===== src/rtl/pcpu_pkg.sv =====
`default_nettype none
// ============================================================================
//  Module      : pcpu_pkg
//  Description : Shared definitions for the five-stage PCPU control path.
//                Holds the hazard controller state encoding, the NOP
//                instruction encoding and a register-match helper.
//  Revision    : 1.0  initial release
// ============================================================================
package pcpu_pkg;

  typedef enum logic [1:0] {
    ST_RUN    = 2'd0,
    ST_BSTALL = 2'd1,
    ST_MDU    = 2'd2
  } state_e;

  // All-zero word decodes as sll $0,$0,0
  localparam logic [31:0] NOP_INSTR = 32'h0000_0000;

  // A destination creates a dependency only if it is non-zero and equals
  // Rs, or equals Rt when Rt is actually read by the ID instruction.
  function automatic logic reg_match(input logic [4:0] dst,
                                     input logic [4:0] rs,
                                     input logic [4:0] rt,
                                     input logic       rt_read);
    return (dst != 5'd0) && ((dst == rs) || (rt_read && (dst == rt)));
  endfunction

endpackage
`default_nettype wire


===== src/rtl/sat_counter.sv =====
`default_nettype none
// ============================================================================
//  Module      : sat_counter
//  Description : Up-counter that sticks at all-ones instead of wrapping.
//  Ports       : clk   - clock
//                rst_n - asynchronous active-low reset (clears count)
//                inc   - count this cycle
//                count - current value
//  Revision    : 1.0  initial release
// ============================================================================
module sat_counter #(
  parameter int CNT_W = 16
) (
  input  logic             clk,
  input  logic             rst_n,
  input  logic             inc,
  output logic [CNT_W-1:0] count
);

  localparam logic [CNT_W-1:0] C_ONE = {{(CNT_W-1){1'b0}}, 1'b1};
  localparam logic [CNT_W-1:0] C_MAX = {CNT_W{1'b1}};

  logic [CNT_W-1:0] count_q;
  logic [CNT_W-1:0] count_d;

  always_comb begin
    count_d = count_q;
    if (inc && (count_q != C_MAX)) begin
      count_d = count_q + C_ONE;
    end
  end

  always_ff @(posedge clk or negedge rst_n) begin
    if (!rst_n) begin
      count_q <= '0;
    end else begin
      count_q <= count_d;
    end
  end

  assign count = count_q;

endmodule
`default_nettype wire


===== src/rtl/hazard_ctrl.sv =====
`default_nettype none
// ============================================================================
//  Module      : hazard_ctrl
//  Description : Pipeline hazard controller for the five-stage PCPU.
//                Stalls on load-use and on branch/jump operands that
//                forwarding cannot yet supply, flushes IF/ID on a taken
//                branch and freezes the pipe while a mul/div occupies EX.
//  Ports       : IF_ID_Rs/Rt, UsesRt, PCWriteCond, Jump, BranchTaken - ID
//                ID_EX_* / EX_MEM_*  - producers in EX and MEM
//                MduStart            - EX holds a mul/div op
//                PCWrite, IF_ID_Write, IF_ID_Flush, ID_EX_Write,
//                ID_EX_Bubble, EX_MEM_Bubble - pipeline register controls
//                StallCount          - saturating count of PC-hold cycles
//  Revision    : 1.0  initial release
// ============================================================================
module hazard_ctrl
  import pcpu_pkg::*;
#(
  parameter int MDU_LAT = 4,
  parameter int CNT_W   = 16
) (
  input  logic             clk,
  input  logic             rst_n,
  input  logic [4:0]       IF_ID_Rs,
  input  logic [4:0]       IF_ID_Rt,
  input  logic             UsesRt,
  input  logic [3:0]       PCWriteCond,
  input  logic [1:0]       Jump,
  input  logic             BranchTaken,
  input  logic [4:0]       ID_EX_WriteReg,
  input  logic             ID_EX_RegWrite,
  input  logic             ID_EX_MemRead,
  input  logic [4:0]       EX_MEM_WriteReg,
  input  logic             EX_MEM_MemRead,
  input  logic             MduStart,
  output logic             PCWrite,
  output logic             IF_ID_Write,
  output logic             IF_ID_Flush,
  output logic             ID_EX_Write,
  output logic             ID_EX_Bubble,
  output logic             EX_MEM_Bubble,
  output logic [CNT_W-1:0] StallCount
);

  // Counter holds the MDU cycles remaining after the current one.
  localparam int             MC_W     = (MDU_LAT > 2) ? $clog2(MDU_LAT - 1) : 1;
  localparam logic [MC_W-1:0] MDU_INIT = MC_W'(MDU_LAT - 2);
  localparam logic [MC_W-1:0] MC_ONE   = MC_W'(1);

  state_e          state_q, state_d;
  logic [MC_W-1:0] mdu_cnt_q, mdu_cnt_d;

  logic rt_read, is_br, ex_match, mem_match;
  logic lu_hit, bex_hit, bmem_hit;
  logic stall, freeze, flush, hold;

  always_comb begin
    rt_read   = UsesRt | (PCWriteCond != 4'd0);
    is_br     = (PCWriteCond != 4'd0) | (Jump != 2'd0);
    ex_match  = reg_match(ID_EX_WriteReg,  IF_ID_Rs, IF_ID_Rt, rt_read);
    mem_match = reg_match(EX_MEM_WriteReg, IF_ID_Rs, IF_ID_Rt, rt_read);
    lu_hit    = ID_EX_MemRead & ex_match;
    bex_hit   = is_br & ID_EX_RegWrite & ex_match;
    bmem_hit  = is_br & EX_MEM_MemRead & mem_match;
  end

  always_comb begin
    state_d   = state_q;
    mdu_cnt_d = mdu_cnt_q;
    stall     = 1'b0;
    freeze    = 1'b0;
    flush     = 1'b0;
    case (state_q)
      ST_RUN: begin
        if (MduStart) begin
          freeze    = 1'b1;
          mdu_cnt_d = MDU_INIT;
          state_d   = ST_MDU;
        end else begin
          stall = lu_hit | bex_hit | bmem_hit;
          // A branch consuming a load result in EX needs the load to reach
          // WB before its operand is forwardable into ID: one extra stall.
          if (bex_hit && ID_EX_MemRead) begin
            state_d = ST_BSTALL;
          end
          flush = ~stall & BranchTaken;
        end
      end
      ST_BSTALL: begin
        stall   = 1'b1;
        state_d = ST_RUN;
      end
      ST_MDU: begin
        freeze = 1'b1;
        if (mdu_cnt_q == '0) begin
          state_d = ST_RUN;
        end else begin
          mdu_cnt_d = mdu_cnt_q - MC_ONE;
        end
      end
      default: begin
        state_d = ST_RUN;
      end
    endcase
  end

  always_ff @(posedge clk or negedge rst_n) begin
    if (!rst_n) begin
      state_q   <= ST_RUN;
      mdu_cnt_q <= '0;
    end else begin
      state_q   <= state_d;
      mdu_cnt_q <= mdu_cnt_d;
    end
  end

  // While reset is held all controls sit at their free-running values.
  assign hold          = rst_n & (stall | freeze);
  assign PCWrite       = ~hold;
  assign IF_ID_Write   = ~hold;
  assign IF_ID_Flush   = rst_n & flush;
  assign ID_EX_Write   = ~(rst_n & freeze);
  assign ID_EX_Bubble  = rst_n & stall;
  assign EX_MEM_Bubble = rst_n & freeze;

  sat_counter #(
    .CNT_W (CNT_W)
  ) u_stall_cnt (
    .clk   (clk),
    .rst_n (rst_n),
    .inc   (~PCWrite),
    .count (StallCount)
  );

endmodule
`default_nettype wire

===== config.mk =====
export PLATFORM = asap7
export DESIGN_NAME = hazard_ctrl
export DESIGN_NICKNAME = d
export VERILOG_FILES = /design/src/rtl/pcpu_pkg.sv /design/src/rtl/sat_counter.sv /design/src/rtl/hazard_ctrl.sv
export SDC_FILE = /design/constraint.sdc
export NUM_CORES = 1
export LEC_CHECK = 0
export BUFFER_PORTS_ARGS = -buffer_cell BUFx2_ASAP7_75t_R
export CORE_MARGIN = 1.5
export CORE_UTILIZATION = 30
export CORNER = TC
export CTS_CLUSTER_DIAMETER = 40
export DETAILED_ROUTE_END_ITERATION = 10
export PLACE_DENSITY = 0.55
export SYNTH_ARGS = -nofsm -noshare
export SYNTH_HDL_FRONTEND = slang
export SYNTH_SLANG_ARGS = --single-unit

===== constraint.sdc =====
# times in ps, capacitances in fF
create_clock -name clk -period 860 [get_ports clk]
set_input_delay 129 -clock clk [delete_from_list [all_inputs] [get_ports clk]]
set_output_delay 129 -clock clk [all_outputs]
set_load 1 [all_outputs]

==> metrics.md, run 1 <==
| Metric | Value |
|---|---|
| Max Fanout on Critical Path | `17` |
| Mapped cell area | `22.0 um^2` |
| Final setup violation count | `0` |
| Setup_tns | `0 ps` |
| Die area | `134 um^2` |
| Skew final | `5.02 ps` |
| Worst R2R Path Depth | `6` |
| Leakage power | `18.7 nW` |
| Avg Cell Area, Syn | `0.144 um^2` |
| Switching pwr | `approximately 0.05 mW` |
| Final instance area | `28.3 um^2` |
| FF-to-FF End | `u_stall_cnt.count[11]` |
| Number of max-cap violations | `0` |
| Yosys warns | `1` |
| Sequential-to-total area share from yosys stat | `between 30% and 40%` |
| Largest net degree at the start of global routing | `25` |
| WHS Endpoint | `u_stall_cnt.count[10]` |
| DRT antenna net count | `0` |
| Post-cts resize count | `0` |
| CTS buffer count | `3` |
| Clock buffer depth | `2` |
| Via count | `1656` |
| Worst slew pin tran | `127 ps` |
| Flop-to-flop setup slack | `483 ps` |
| Hold Path Stages | `1` |
| Synthesis-stage register bit count | `20` |
| Vias per cell | `5.79` |
| CTS H-tree lvls | `1` |
| Vias in the first global route | `1625` |
| CP Class | `primary input to output pin` |
| Postcts setup bufs | `0` |
| Post-CTS Hold Buffers | `0` |
| Unrepaired setup endpoints after global routing | `no` |
| First-pass iteration count of the detailed router | `2` |
| Worst hold start | `u_stall_cnt.count[10]` |
| CTS tree | `built` |
| Count of cell types in the netlist | `29` |
| Worst r2r src | `u_stall_cnt.count[1]` |
| Post-synth top flop | `DFFASRHQNx1` |
| First-pass GRT wire length | `roughly 770 um` |
| Starting Density | `about 31%` |
| Fmax achieved | `1.91 GHz` |
| Final Core Density | `39.6%` |
| Sequential share of power | `about 46%` |
| Crit path DAT | `394 ps` |
| Total congestion overflow | `0` |
| # rows | `31` |
| Pwr per Cell Area | `4690 mW/mm^2` |
| Routed Wire Length | `466 um` |
| Data required time of the critical path | `731 ps` |
| DP Cell Count | `283` |
| Syn-to-layout area delta | `28.7%` |
| Post-layout min period | `522 ps` |
| Number of inserted diodes | `0` |
| Final non-filler cell total | `286` |
| Max rail drop VDD | `0.830 mV` |
| Sw frac | `38.8%` |
| Final Slew Violations | `0` |
| Total chip power | `0.132 mW` |
| Die H | `11.6 um` |
| DRC Markers | `0` |
| Post-synth ARST share | `between 90% and 100%` |
| Fraction of layout cells with a size suffix above 1 | `42.9%` |
| Clk pwr share | `8.9%` |
| DRT iter0 DRCs | `30` |
| CTS root buffer | `BUFx2` |
| CTS sink count | `20` |
| Placed wire-length estimate | `around 390 um` |
| I/O pin cnt | `56` |
| Critical Path End Type | `output pin` |
| Min-delay worst type | `flip-flop to flip-flop` |
| Status | `finished clean` |
| CP startpoint kind | `primary input` |
| Die W | `11.6 um` |
| Final Hold Fails | `0` |
| Comb power frac | `45.1%` |
| Global router's overall resource usage | `4.31%` |
| Nets | `260` |
| PortBufs | `55` |
| Clk Latency, worst-skew pair | `47 ps` |
| Post-DP Area | `around 28 um^2` |
| DR WL/cell | `1.63 um` |
| Pint | `0.0810 mW` |
| Mapped Cells | `153` |
| Final RePlAce weighted congestion | `about 0.53` |
| Core ar. | `71.4 um^2` |
| Clk slew on worst S/H paths | `slightly above 30 ps` |
| Relative slew slack | `60.3%` |
| Final period util | `60.8%` |
## power groups by stage
stage | Sequential (mW) | Combinational, mW | Clock (mW)
floorplan | 0.0598 | 0.0424 | 0
global placement | 0.0621 | 0.0605 | 0
detailed placement | 0.0623 | 0.0608 | 0
CTS | 0.0612 | 0.0609 | 0.0120
global route | 0.0624 | 0.0636 | 0.0130
finish | 0.0609 | 0.0598 | 0.0118
## layout by cell type (no fill, tap or decap), types with 2 or more instances in the layout
cell type and instances:
OAI21x1 2, INVx1 23, XNOR2x2 20, OR4x1 3
NAND2x1 6, AND3x1 11, TIEHIx1 20, AO21x1 5
AND5x1 6, AND4x1 2, BUFx2 58, XNOR2x1 14
AOI21x1 2, DFFASRHQNx1 20, AND3x2 2, AND4x2 9
NOR2x1 4, OR5x1 6, OA21x2 4
## logic make-up (layout without fill, tap and decap cells)
group | count (synthesis) | in the layout | synth area share [%]
AO/OA/AOI/OAI | 17 | 17 | 8.37
XOR/XNOR | 34 | 34 | 25.8
buffers and inverters | 29 | 81 | 7.17
flip-flops | 20 | 20 | 34.5
other | 1 | 20 | 0.199
AND/OR/NAND/NOR | 52 | 52 | 24.0
## how the worst max path moves through the flow
stage | end | from | slack, ps
global route | IF_ID_Write | PCWriteCond[1] | 328
global placement | PCWrite | PCWriteCond[1] | 341
detailed placement | IF_ID_Write | PCWriteCond[1] | 337
finish | IF_ID_Write | PCWriteCond[1] | 338
CTS | IF_ID_Write | PCWriteCond[1] | 337
floorplan | PCWrite | UsesRt | 384
## cells in the mapped netlist, types with 2 or more instances
master / count / share of area, %
AND5x1: 6 / 3.2
NAND2x1: 6 / 2.4
AOI21x1: 2 / 1.1
DFFASRHQNx1: 20 / 35
NOR2x1: 4 / 1.6
OR4x1: 3 / 1.4
OR5x1: 6 / 3.2
AND4x2: 9 / 4.8
OA21x2: 4 / 1.9
OAI21x1: 2 / 1.1
AO21x1: 5 / 2.0
AND4x1: 2 / 0.93
AND3x2: 2 / 0.93
BUFx2: 3 / 1.0
INVx1: 23 / 4.6
AND3x1: 11 / 4.4
XNOR2x2: 20 / 15
XNOR2x1: 14 / 11
## area by class of cell
cell class	count	area, um^2
Tie cell	20	0.875
Fill cell	410	43.2
Tap cell	62	1.81
Sequential cell	20	7.58
Inverter	23	1.01
Multi-Input combinational cell	103	12.8
Timing Repair Buffer	55	4.01
Clock buffer	3	0.219
## critical path: stages
cell     delay, ps
BUFx2           16
OR5x1           50
AND3x1          21
AO21x1          26
AO221x1         73
NAND2x1         45
BUFx2           28
## per-layer routing
metal / vias to the layer above / routed length, um / GRT usage, %
M7: - / 0 / 0
M6: 0 / 0 / 0
M5: 0 / 34 / 2.38
M4: 26 / 46 / 1.63
M3: 110 / 204 / 8.15
M2: 891 / 182 / 9.07
M1: 629 / - / -
## per-stage QoR
stage | hold WS [ps] | setup WS, ps
3_3_place_gp | 61.7 | 341
6_report | 60.8 | 338
5_1_grt | 62.3 | 328
2_1_floorplan | 59.3 | 384
4_1_cts | 60.7 | 337
3_5_place_dp | 62.1 | 337
## flip-flops by register name (all words and copies together) (netlist names)
register / flops
mdu_cnt_q: 2
state_q: 2
u_stall_cnt.count: 16
Power figures use the tool's default switching activity.
==> run 2, diff against run 1 <==
- PLACE_DENSITY: 0.55 -> 0.57
- clock period: 860 -> 425 ps (I/O delays scaled with it)
==> run 2 against run 1 <==
  * Clock skew fell by 0.73 ps
  * Global-route usage is 0.19 points lower
  * Critical path type is now flip-flop to flip-flop
  * Cell area grew 1.2%
  * Utilization rose by 0.49 points
  * Wire length fell by 3.4%
  * Highest routed layer unchanged
  * Combinational power grew 110%
==> metrics.md, run 2 (synthesis results as in run 1) <==
| Metric | Value |
|---|---|
| Status | `finished clean` |
| CTS sink count | `20 (unchanged)` |
| Data required time of the critical path | `453 ps (-278 ps)` |
| Slowest Stage Delay on Critical Path | `84 ps (+11 ps)` |
| Fraction of layout cells with a size suffix above 1 | `43.6% (+0.76 points)` |
| Critical Path End Type | `flip-flop` |
| Die area | `134 um^2 (unchanged)` |
| PortBufs | `55 (unchanged)` |
| CP startpoint kind | `flip-flop` |
| Total congestion overflow | `0 (unchanged)` |
| DR WL/cell | `1.56 um (-4.4%)` |
| CTS root buffer | `BUFx2` |
| Post-layout min period | `366 ps` |
| Final RePlAce weighted congestion | `0.518 (-2.3%)` |
| CP max-delay cell | `DFFASRHQNx1` |
| Flop-to-flop setup slack | `59 ps (-425 ps)` |
| Final setup violation count | `0 (unchanged)` |
| CTS buffer count | `3 (unchanged)` |
| DRT iter0 DRCs | `40 (+33%)` |
| Worst R2R Path Depth | `6 (unchanged)` |
| Most frequent cells in the layout | `BUFx2 (58), INVx1 (23), XNOR2x2 (20), DFFASRHQNx1 (20), TIEHIx1 (20)` |
| Routed Wire Length | `450 um (-3.4%)` |
| Pwr per Cell Area | `9730 mW/mm^2 (+110%)` |
| Die H | `11.6 um (unchanged)` |
| Number of inserted diodes | `0 (unchanged)` |
| Final Slew Violations | `0 (unchanged)` |
| CP cell instances | `OR5x1, OR5x1, OR4x1, AND4x2, AND3x1, XNOR2x1` |
| Final non-filler cell total | `289 (+1.0%)` |
| Setup_tns | `0 ps (unchanged)` |
| DRC Markers | `0 (unchanged)` |
| I/O pin cnt | `56 (unchanged)` |
| Post-CTS Hold Buffers | `0 (unchanged)` |
| Final period util | `86.2%` |
| Final Core Density | `40.1% (+0.49 points)` |
| Crit path from | `u_stall_cnt.count[1]` |
| CTS H-tree lvls | `1 (unchanged)` |
| Commonest non-fill, non-tap cell in the layout | `BUFx2` |
| Min-delay worst type | `primary input to async pin` |
| Crit path top cell by count | `OR5x1` |
| Clock buffer depth | `2 (unchanged)` |
| Total chip power | `0.278 mW (+110%)` |
| Skew final | `4.30 ps (-0.727 ps)` |
| DRT antenna net count | `0 (unchanged)` |
| Core ar. | `71.4 um^2 (unchanged)` |
| Number of max-cap violations | `0 (unchanged)` |
| Max Fanout on Critical Path | `14 (-3)` |
| CTS tree | `built` |
| Global router's overall resource usage | `4.12% (-0.19 points)` |
| Nets | `262 (+0.77%)` |
| Via count | `1602 (-3.3%)` |
| Clk Latency, worst-skew pair | `47 ps (about the same)` |
| DP Cell Count | `285 (+0.71%)` |
| Final Hold Fails | `0 (unchanged)` |
| WL M4 | `46 um (unchanged)` |
| Largest net degree at the start of global routing | `24 (-4.0%)` |
| Vias in the first global route | `1580 (-2.8%)` |
| Crit path DAT | `394 ps (about the same)` |
| Fillcell total | `380 (-7.3%)` |
| Leakage power | `19.2 nW (+2.6%)` |
| # rows | `31 (unchanged)` |
| First-pass GRT wire length | `734 um (-4.1%)` |
| Starting Density | `30.7% (unchanged)` |
| M3 WL | `201 um (-1.5%)` |
| Worst r2r src | `u_stall_cnt.count[1]` |
| CP Class | `flip-flop to flip-flop` |
| Vias per cell | `5.54 (-4.3%)` |
| Syn-to-layout area delta | `30.3%` |
| CP Capture Point | `u_stall_cnt.count[11]` |
| FF-to-FF End | `u_stall_cnt.count[11]` |
| DRT M2 WL | `173 um (-4.9%)` |
| Relative slew slack | `71.6% (+11 points)` |
| Hold WS | `34.2 ps (-26.6 ps)` |
| Postcts setup bufs | `0 (unchanged)` |
| Unrepaired setup endpoints after global routing | `no` |
| Post-cts resize count | `0 (unchanged)` |
| Largest register FFs | `16 (unchanged)` |
| Clk slew on worst S/H paths | `33 ps (+2 ps)` |
| Worst slew pin tran | `90.8 ps (-36.3 ps)` |
| Max rail drop VDD | `1.85 mV (+120%)` |
| Placed wire-length estimate | `391 um (-0.66%)` |
| Die W | `11.6 um (unchanged)` |
| First-pass iteration count of the detailed router | `2 (unchanged)` |
| Fmax achieved | `2.73 GHz` |
[run 2: cell count changes in the layout (fill, tap and decap cells not counted), sizes merged]
cell / delta
BUF: +3
[run 2: worst min-delay path by stage]
stage / end / slack, ps / cells past startpoint
6_report: u_stall_cnt.count[3] / 34 / 2
5_1_grt: u_stall_cnt.count[4] / 35 / 2
4_1_cts: u_stall_cnt.count[4] / 35 / 2
3_5_place_dp: u_stall_cnt.count[12] / 63 / 1
3_3_place_gp: u_stall_cnt.count[12] / 62 / 1
2_1_floorplan: mdu_cnt_q[0] / 43 / 0
[run 2: routing by layer]
metal | share of wire (%) | global-route usage, % | vias to the layer above
M7 | 0 | 0 | -
M6 | 0 | 0 | 0
M5 | 6.4 | 2.04 | 0
M4 | 10 | 2.04 | 26
M3 | 45 | 7.76 | 82
M2 | 38 | 8.46 | 860
M1 | - | - | 634
[run 2: area by class of cell]
| class | instances | area [um^2] | share of cell area, % |
|---|---|---|---|
| multi-input cells | 103 | 12.8 | 44.6 |
| repair buffers | 57 | 4.18 | 14.6 |
| tie cells | 20 | 0.875 | 3.06 |
| inverters | 23 | 1.01 | 3.52 |
| clock buffers | 4 | 0.394 | 1.38 |
| flip-flops and latches | 20 | 7.58 | 26.5 |
| well taps | 62 | 1.81 | 6.32 |
[run 2: worst max-delay path, delay by kind of cell (launching register included)]
family           cells  cell delay [ps]
XOR/XNOR             1               12
AND/OR/NAND/NOR      5              249
flip-flops           1               84
[run 2: per-stage QoR]
step	instance area [um^2]	setup WS, ps
final	28.6	58.7
after global routing	28.6	49.8
after CTS	28.6	60.4
after detailed placement	28.2	58.9
after global placement	28.2	60.4
after floorplan	22.8	79.8
[run 2: power by group]
part / switching [mW] / internal [mW]
sequential: 0.0335 / 0.0896
combinational: 0.0552 / 0.0679
clock: 0.0168 / 0.0152
total: 0.105 / 0.173
==> run 3, diff against run 2 <==
- CORE_ASPECT_RATIO: default -> 1.5
- CORE_MARGIN: 1.5 -> default
==> run 3 against run 2 <==
  * Wire length up 2.2%
  * Clock skew down 0.44 ps
  * Worst hold slack better by 1.4 ps
  * Register-to-register slack about the same
  * Largest cell class unchanged
  * Highest routed layer unchanged
  * Clock-buffer cell count unchanged
==> metrics.md, run 3 (synthesis results as in run 1) <==
| Metric | Value |
|---|---|
| Nets | `262 (unchanged)` |
| Min-delay worst type | `primary input to async pin` |
| CTS H-tree lvls | `1 (unchanged)` |
| Unrepaired setup endpoints after global routing | `no` |
| Syn-to-layout area delta | `32.1%` |
| Comb power frac | `44.0% (-0.2 points)` |
| DRC Markers | `0 (unchanged)` |
| Bufs and invs on worst path | `0 (unchanged)` |
| Final period util | `86.0% (-0.20 points)` |
| Skew final | `3.86 ps (-0.435 ps)` |
| DP Cell Count | `299 (+4.9%)` |
| Setup_tns | `0 ps (unchanged)` |
| Sw frac | `38.0% (+0.073 points)` |
| Leakage power | `19.2 nW (unchanged)` |
| Data required time of the critical path | `453 ps (about the same)` |
| Via count | `1608 (+0.37%)` |
| Post-CTS Hold Buffers | `0 (unchanged)` |
| Crit path DAT | `394 ps (about the same)` |
| Fraction of layout cells with a size suffix above 1 | `43.6% (unchanged)` |
| Final RePlAce weighted congestion | `0.550 (+6.2%)` |
| Pwr per Cell Area | `9600 mW/mm^2 (-1.3%)` |
| # rows | `38 (+23%)` |
| Post-cts resize count | `0 (unchanged)` |
| DRT antenna net count | `0 (unchanged)` |
| Global router's overall resource usage | `5.16% (+1.0 points)` |
| Pint | `0.173 mW (about the same)` |
| CTS tree | `built` |
| Sequential share of power | `44.3% (about the same)` |
| Largest net degree at the start of global routing | `24 (unchanged)` |
| Vias per cell | `5.31 (-4.3%)` |
| Die H | `12.5 um (+8.0%)` |
| Final setup violation count | `0 (unchanged)` |
| Most frequent cells in the layout | `BUFx2 (58), INVx1 (23), XNOR2x2 (20), DFFASRHQNx1 (20), TIEHIx1 (20)` |
| Clk slew on worst S/H paths | `35 ps (+2 ps)` |
| DR WL/cell | `1.52 um (-2.5%)` |
| Critical Path End Type | `flip-flop` |
| Top delay family on crit path | `simple AND/OR/NAND/NOR gates` |
| CP Class | `flip-flop to flip-flop` |
| Starting Density | `31.0% (+0.22 points)` |
| Post-layout min period | `365 ps (-0.847 ps)` |
| CP cell instances | `OR5x1, OR5x1, OR4x1, AND4x2, AND3x1, XNOR2x1` |
| Total chip power | `0.279 mW (+0.10%)` |
| Final Core Density | `40.9% (+0.86 points)` |
| CTS buffer count | `3 (unchanged)` |
| Routed Wire Length | `460 um (+2.2%)` |
| Clock buffer depth | `2 (unchanged)` |
| DRT iter0 DRCs | `39 (-2.5%)` |
| Relative slew slack | `70.8% (-0.78 points)` |
| Placed wire-length estimate | `395 um (+1.1%)` |
| Max rail drop VDD | `1.35 mV (-27%)` |
| Hold WS | `35.6 ps (+1.43 ps)` |
| CTS root buffer | `BUFx2` |
| Total congestion overflow | `0 (unchanged)` |
| Clk Latency, worst-skew pair | `47 ps (about the same)` |
| PortBufs | `55 (unchanged)` |
| Core ar. | `70.9 um^2 (-0.69%)` |
| Vias in the first global route | `1603 (+1.5%)` |
| Slowest Stage Delay on Critical Path | `84 ps (about the same)` |
| Die area | `112 um^2 (-16%)` |
| Largest register FFs | `16 (unchanged)` |
| Switching pwr | `0.106 mW (+0.29%)` |
| Max Fanout on Critical Path | `14 (unchanged)` |
| Die W | `8.99 um (-22%)` |
| Crit path top cell by count | `OR5x1` |
| I/O pin cnt | `56 (unchanged)` |
| Clk pwr share | `11.7% (+0.2 points)` |
| CTS sink count | `20 (unchanged)` |
| CP startpoint kind | `flip-flop` |
| Final Slew Violations | `0 (unchanged)` |
| Fmax achieved | `2.74 GHz (+0.23%)` |
| First-pass iteration count of the detailed router | `3 (+1)` |
| Final Hold Fails | `0 (unchanged)` |
| Commonest non-fill, non-tap cell in the layout | `BUFx2` |
| Worst slew pin tran | `93.3 ps (+2.49 ps)` |
| Number of inserted diodes | `0 (unchanged)` |
| Status | `finished clean` |
| CP max-delay cell | `DFFASRHQNx1` |
| Number of max-cap violations | `0 (unchanged)` |
| First-pass GRT wire length | `723 um (-1.5%)` |
| Final non-filler cell total | `303 (+4.8%)` |
| Postcts setup bufs | `0 (unchanged)` |
-- run 3: cell type report --
type | instances | area, um^2
tap | 76 | 2.22
timing repair buffer | 57 | 4.18
sequential | 20 | 7.58
multi-input combinational | 103 | 12.8
fill | 399 | 41.9
clock buffer | 4 | 0.394
inverter | 23 | 1.01
tie | 20 | 0.875
-- run 3: per-stage QoR --
stage	worst slack, ps	area, um^2
floorplan	79.8	22.8
global placement	60.7	28.6
detailed placement	59.9	28.6
CTS	60.7	29.0
global route	49.1	29.0
finish	59.6	29.0
-- run 3: layer usage --
layer  global-route usage (%)  routed length, um  vias up  share of wire [%]
M7                          0                  0        -                  0
M6                          0                  0        0                  0
M5                       2.35                 21        0                4.6
M4                       2.67                 52       15                 11
M3                       11.0                234       80                 51
M2                       9.12                151      880                 33
M1                          -                  -      633                  -
-- run 3: final timing paths --
kind	end	slack [ps]	cells after the start	start
min in group clk	state_q[0]	42	3	ID_EX_RegWrite
hold / removal	u_stall_cnt.count[4]	36	2	rst_n
hold reg to reg	u_stall_cnt.count[6]	61	1	u_stall_cnt.count[6]
setup reg to reg	u_stall_cnt.count[11]	60	6	u_stall_cnt.count[1]
max in group asynchronous	mdu_cnt_q[1]	365	2	rst_n
setup / recovery	u_stall_cnt.count[11]	60	6	u_stall_cnt.count[1]
-- run 3: power by group through the flow --
stage	sequential (mW)	combinational, mW	clock [mW]
floorplan	0.121	0.0858	0
global placement	0.126	0.124	0
detailed placement	0.126	0.124	0
CTS	0.124	0.124	0.0328
global route	0.126	0.130	0.0349
finish	0.123	0.122	0.0326
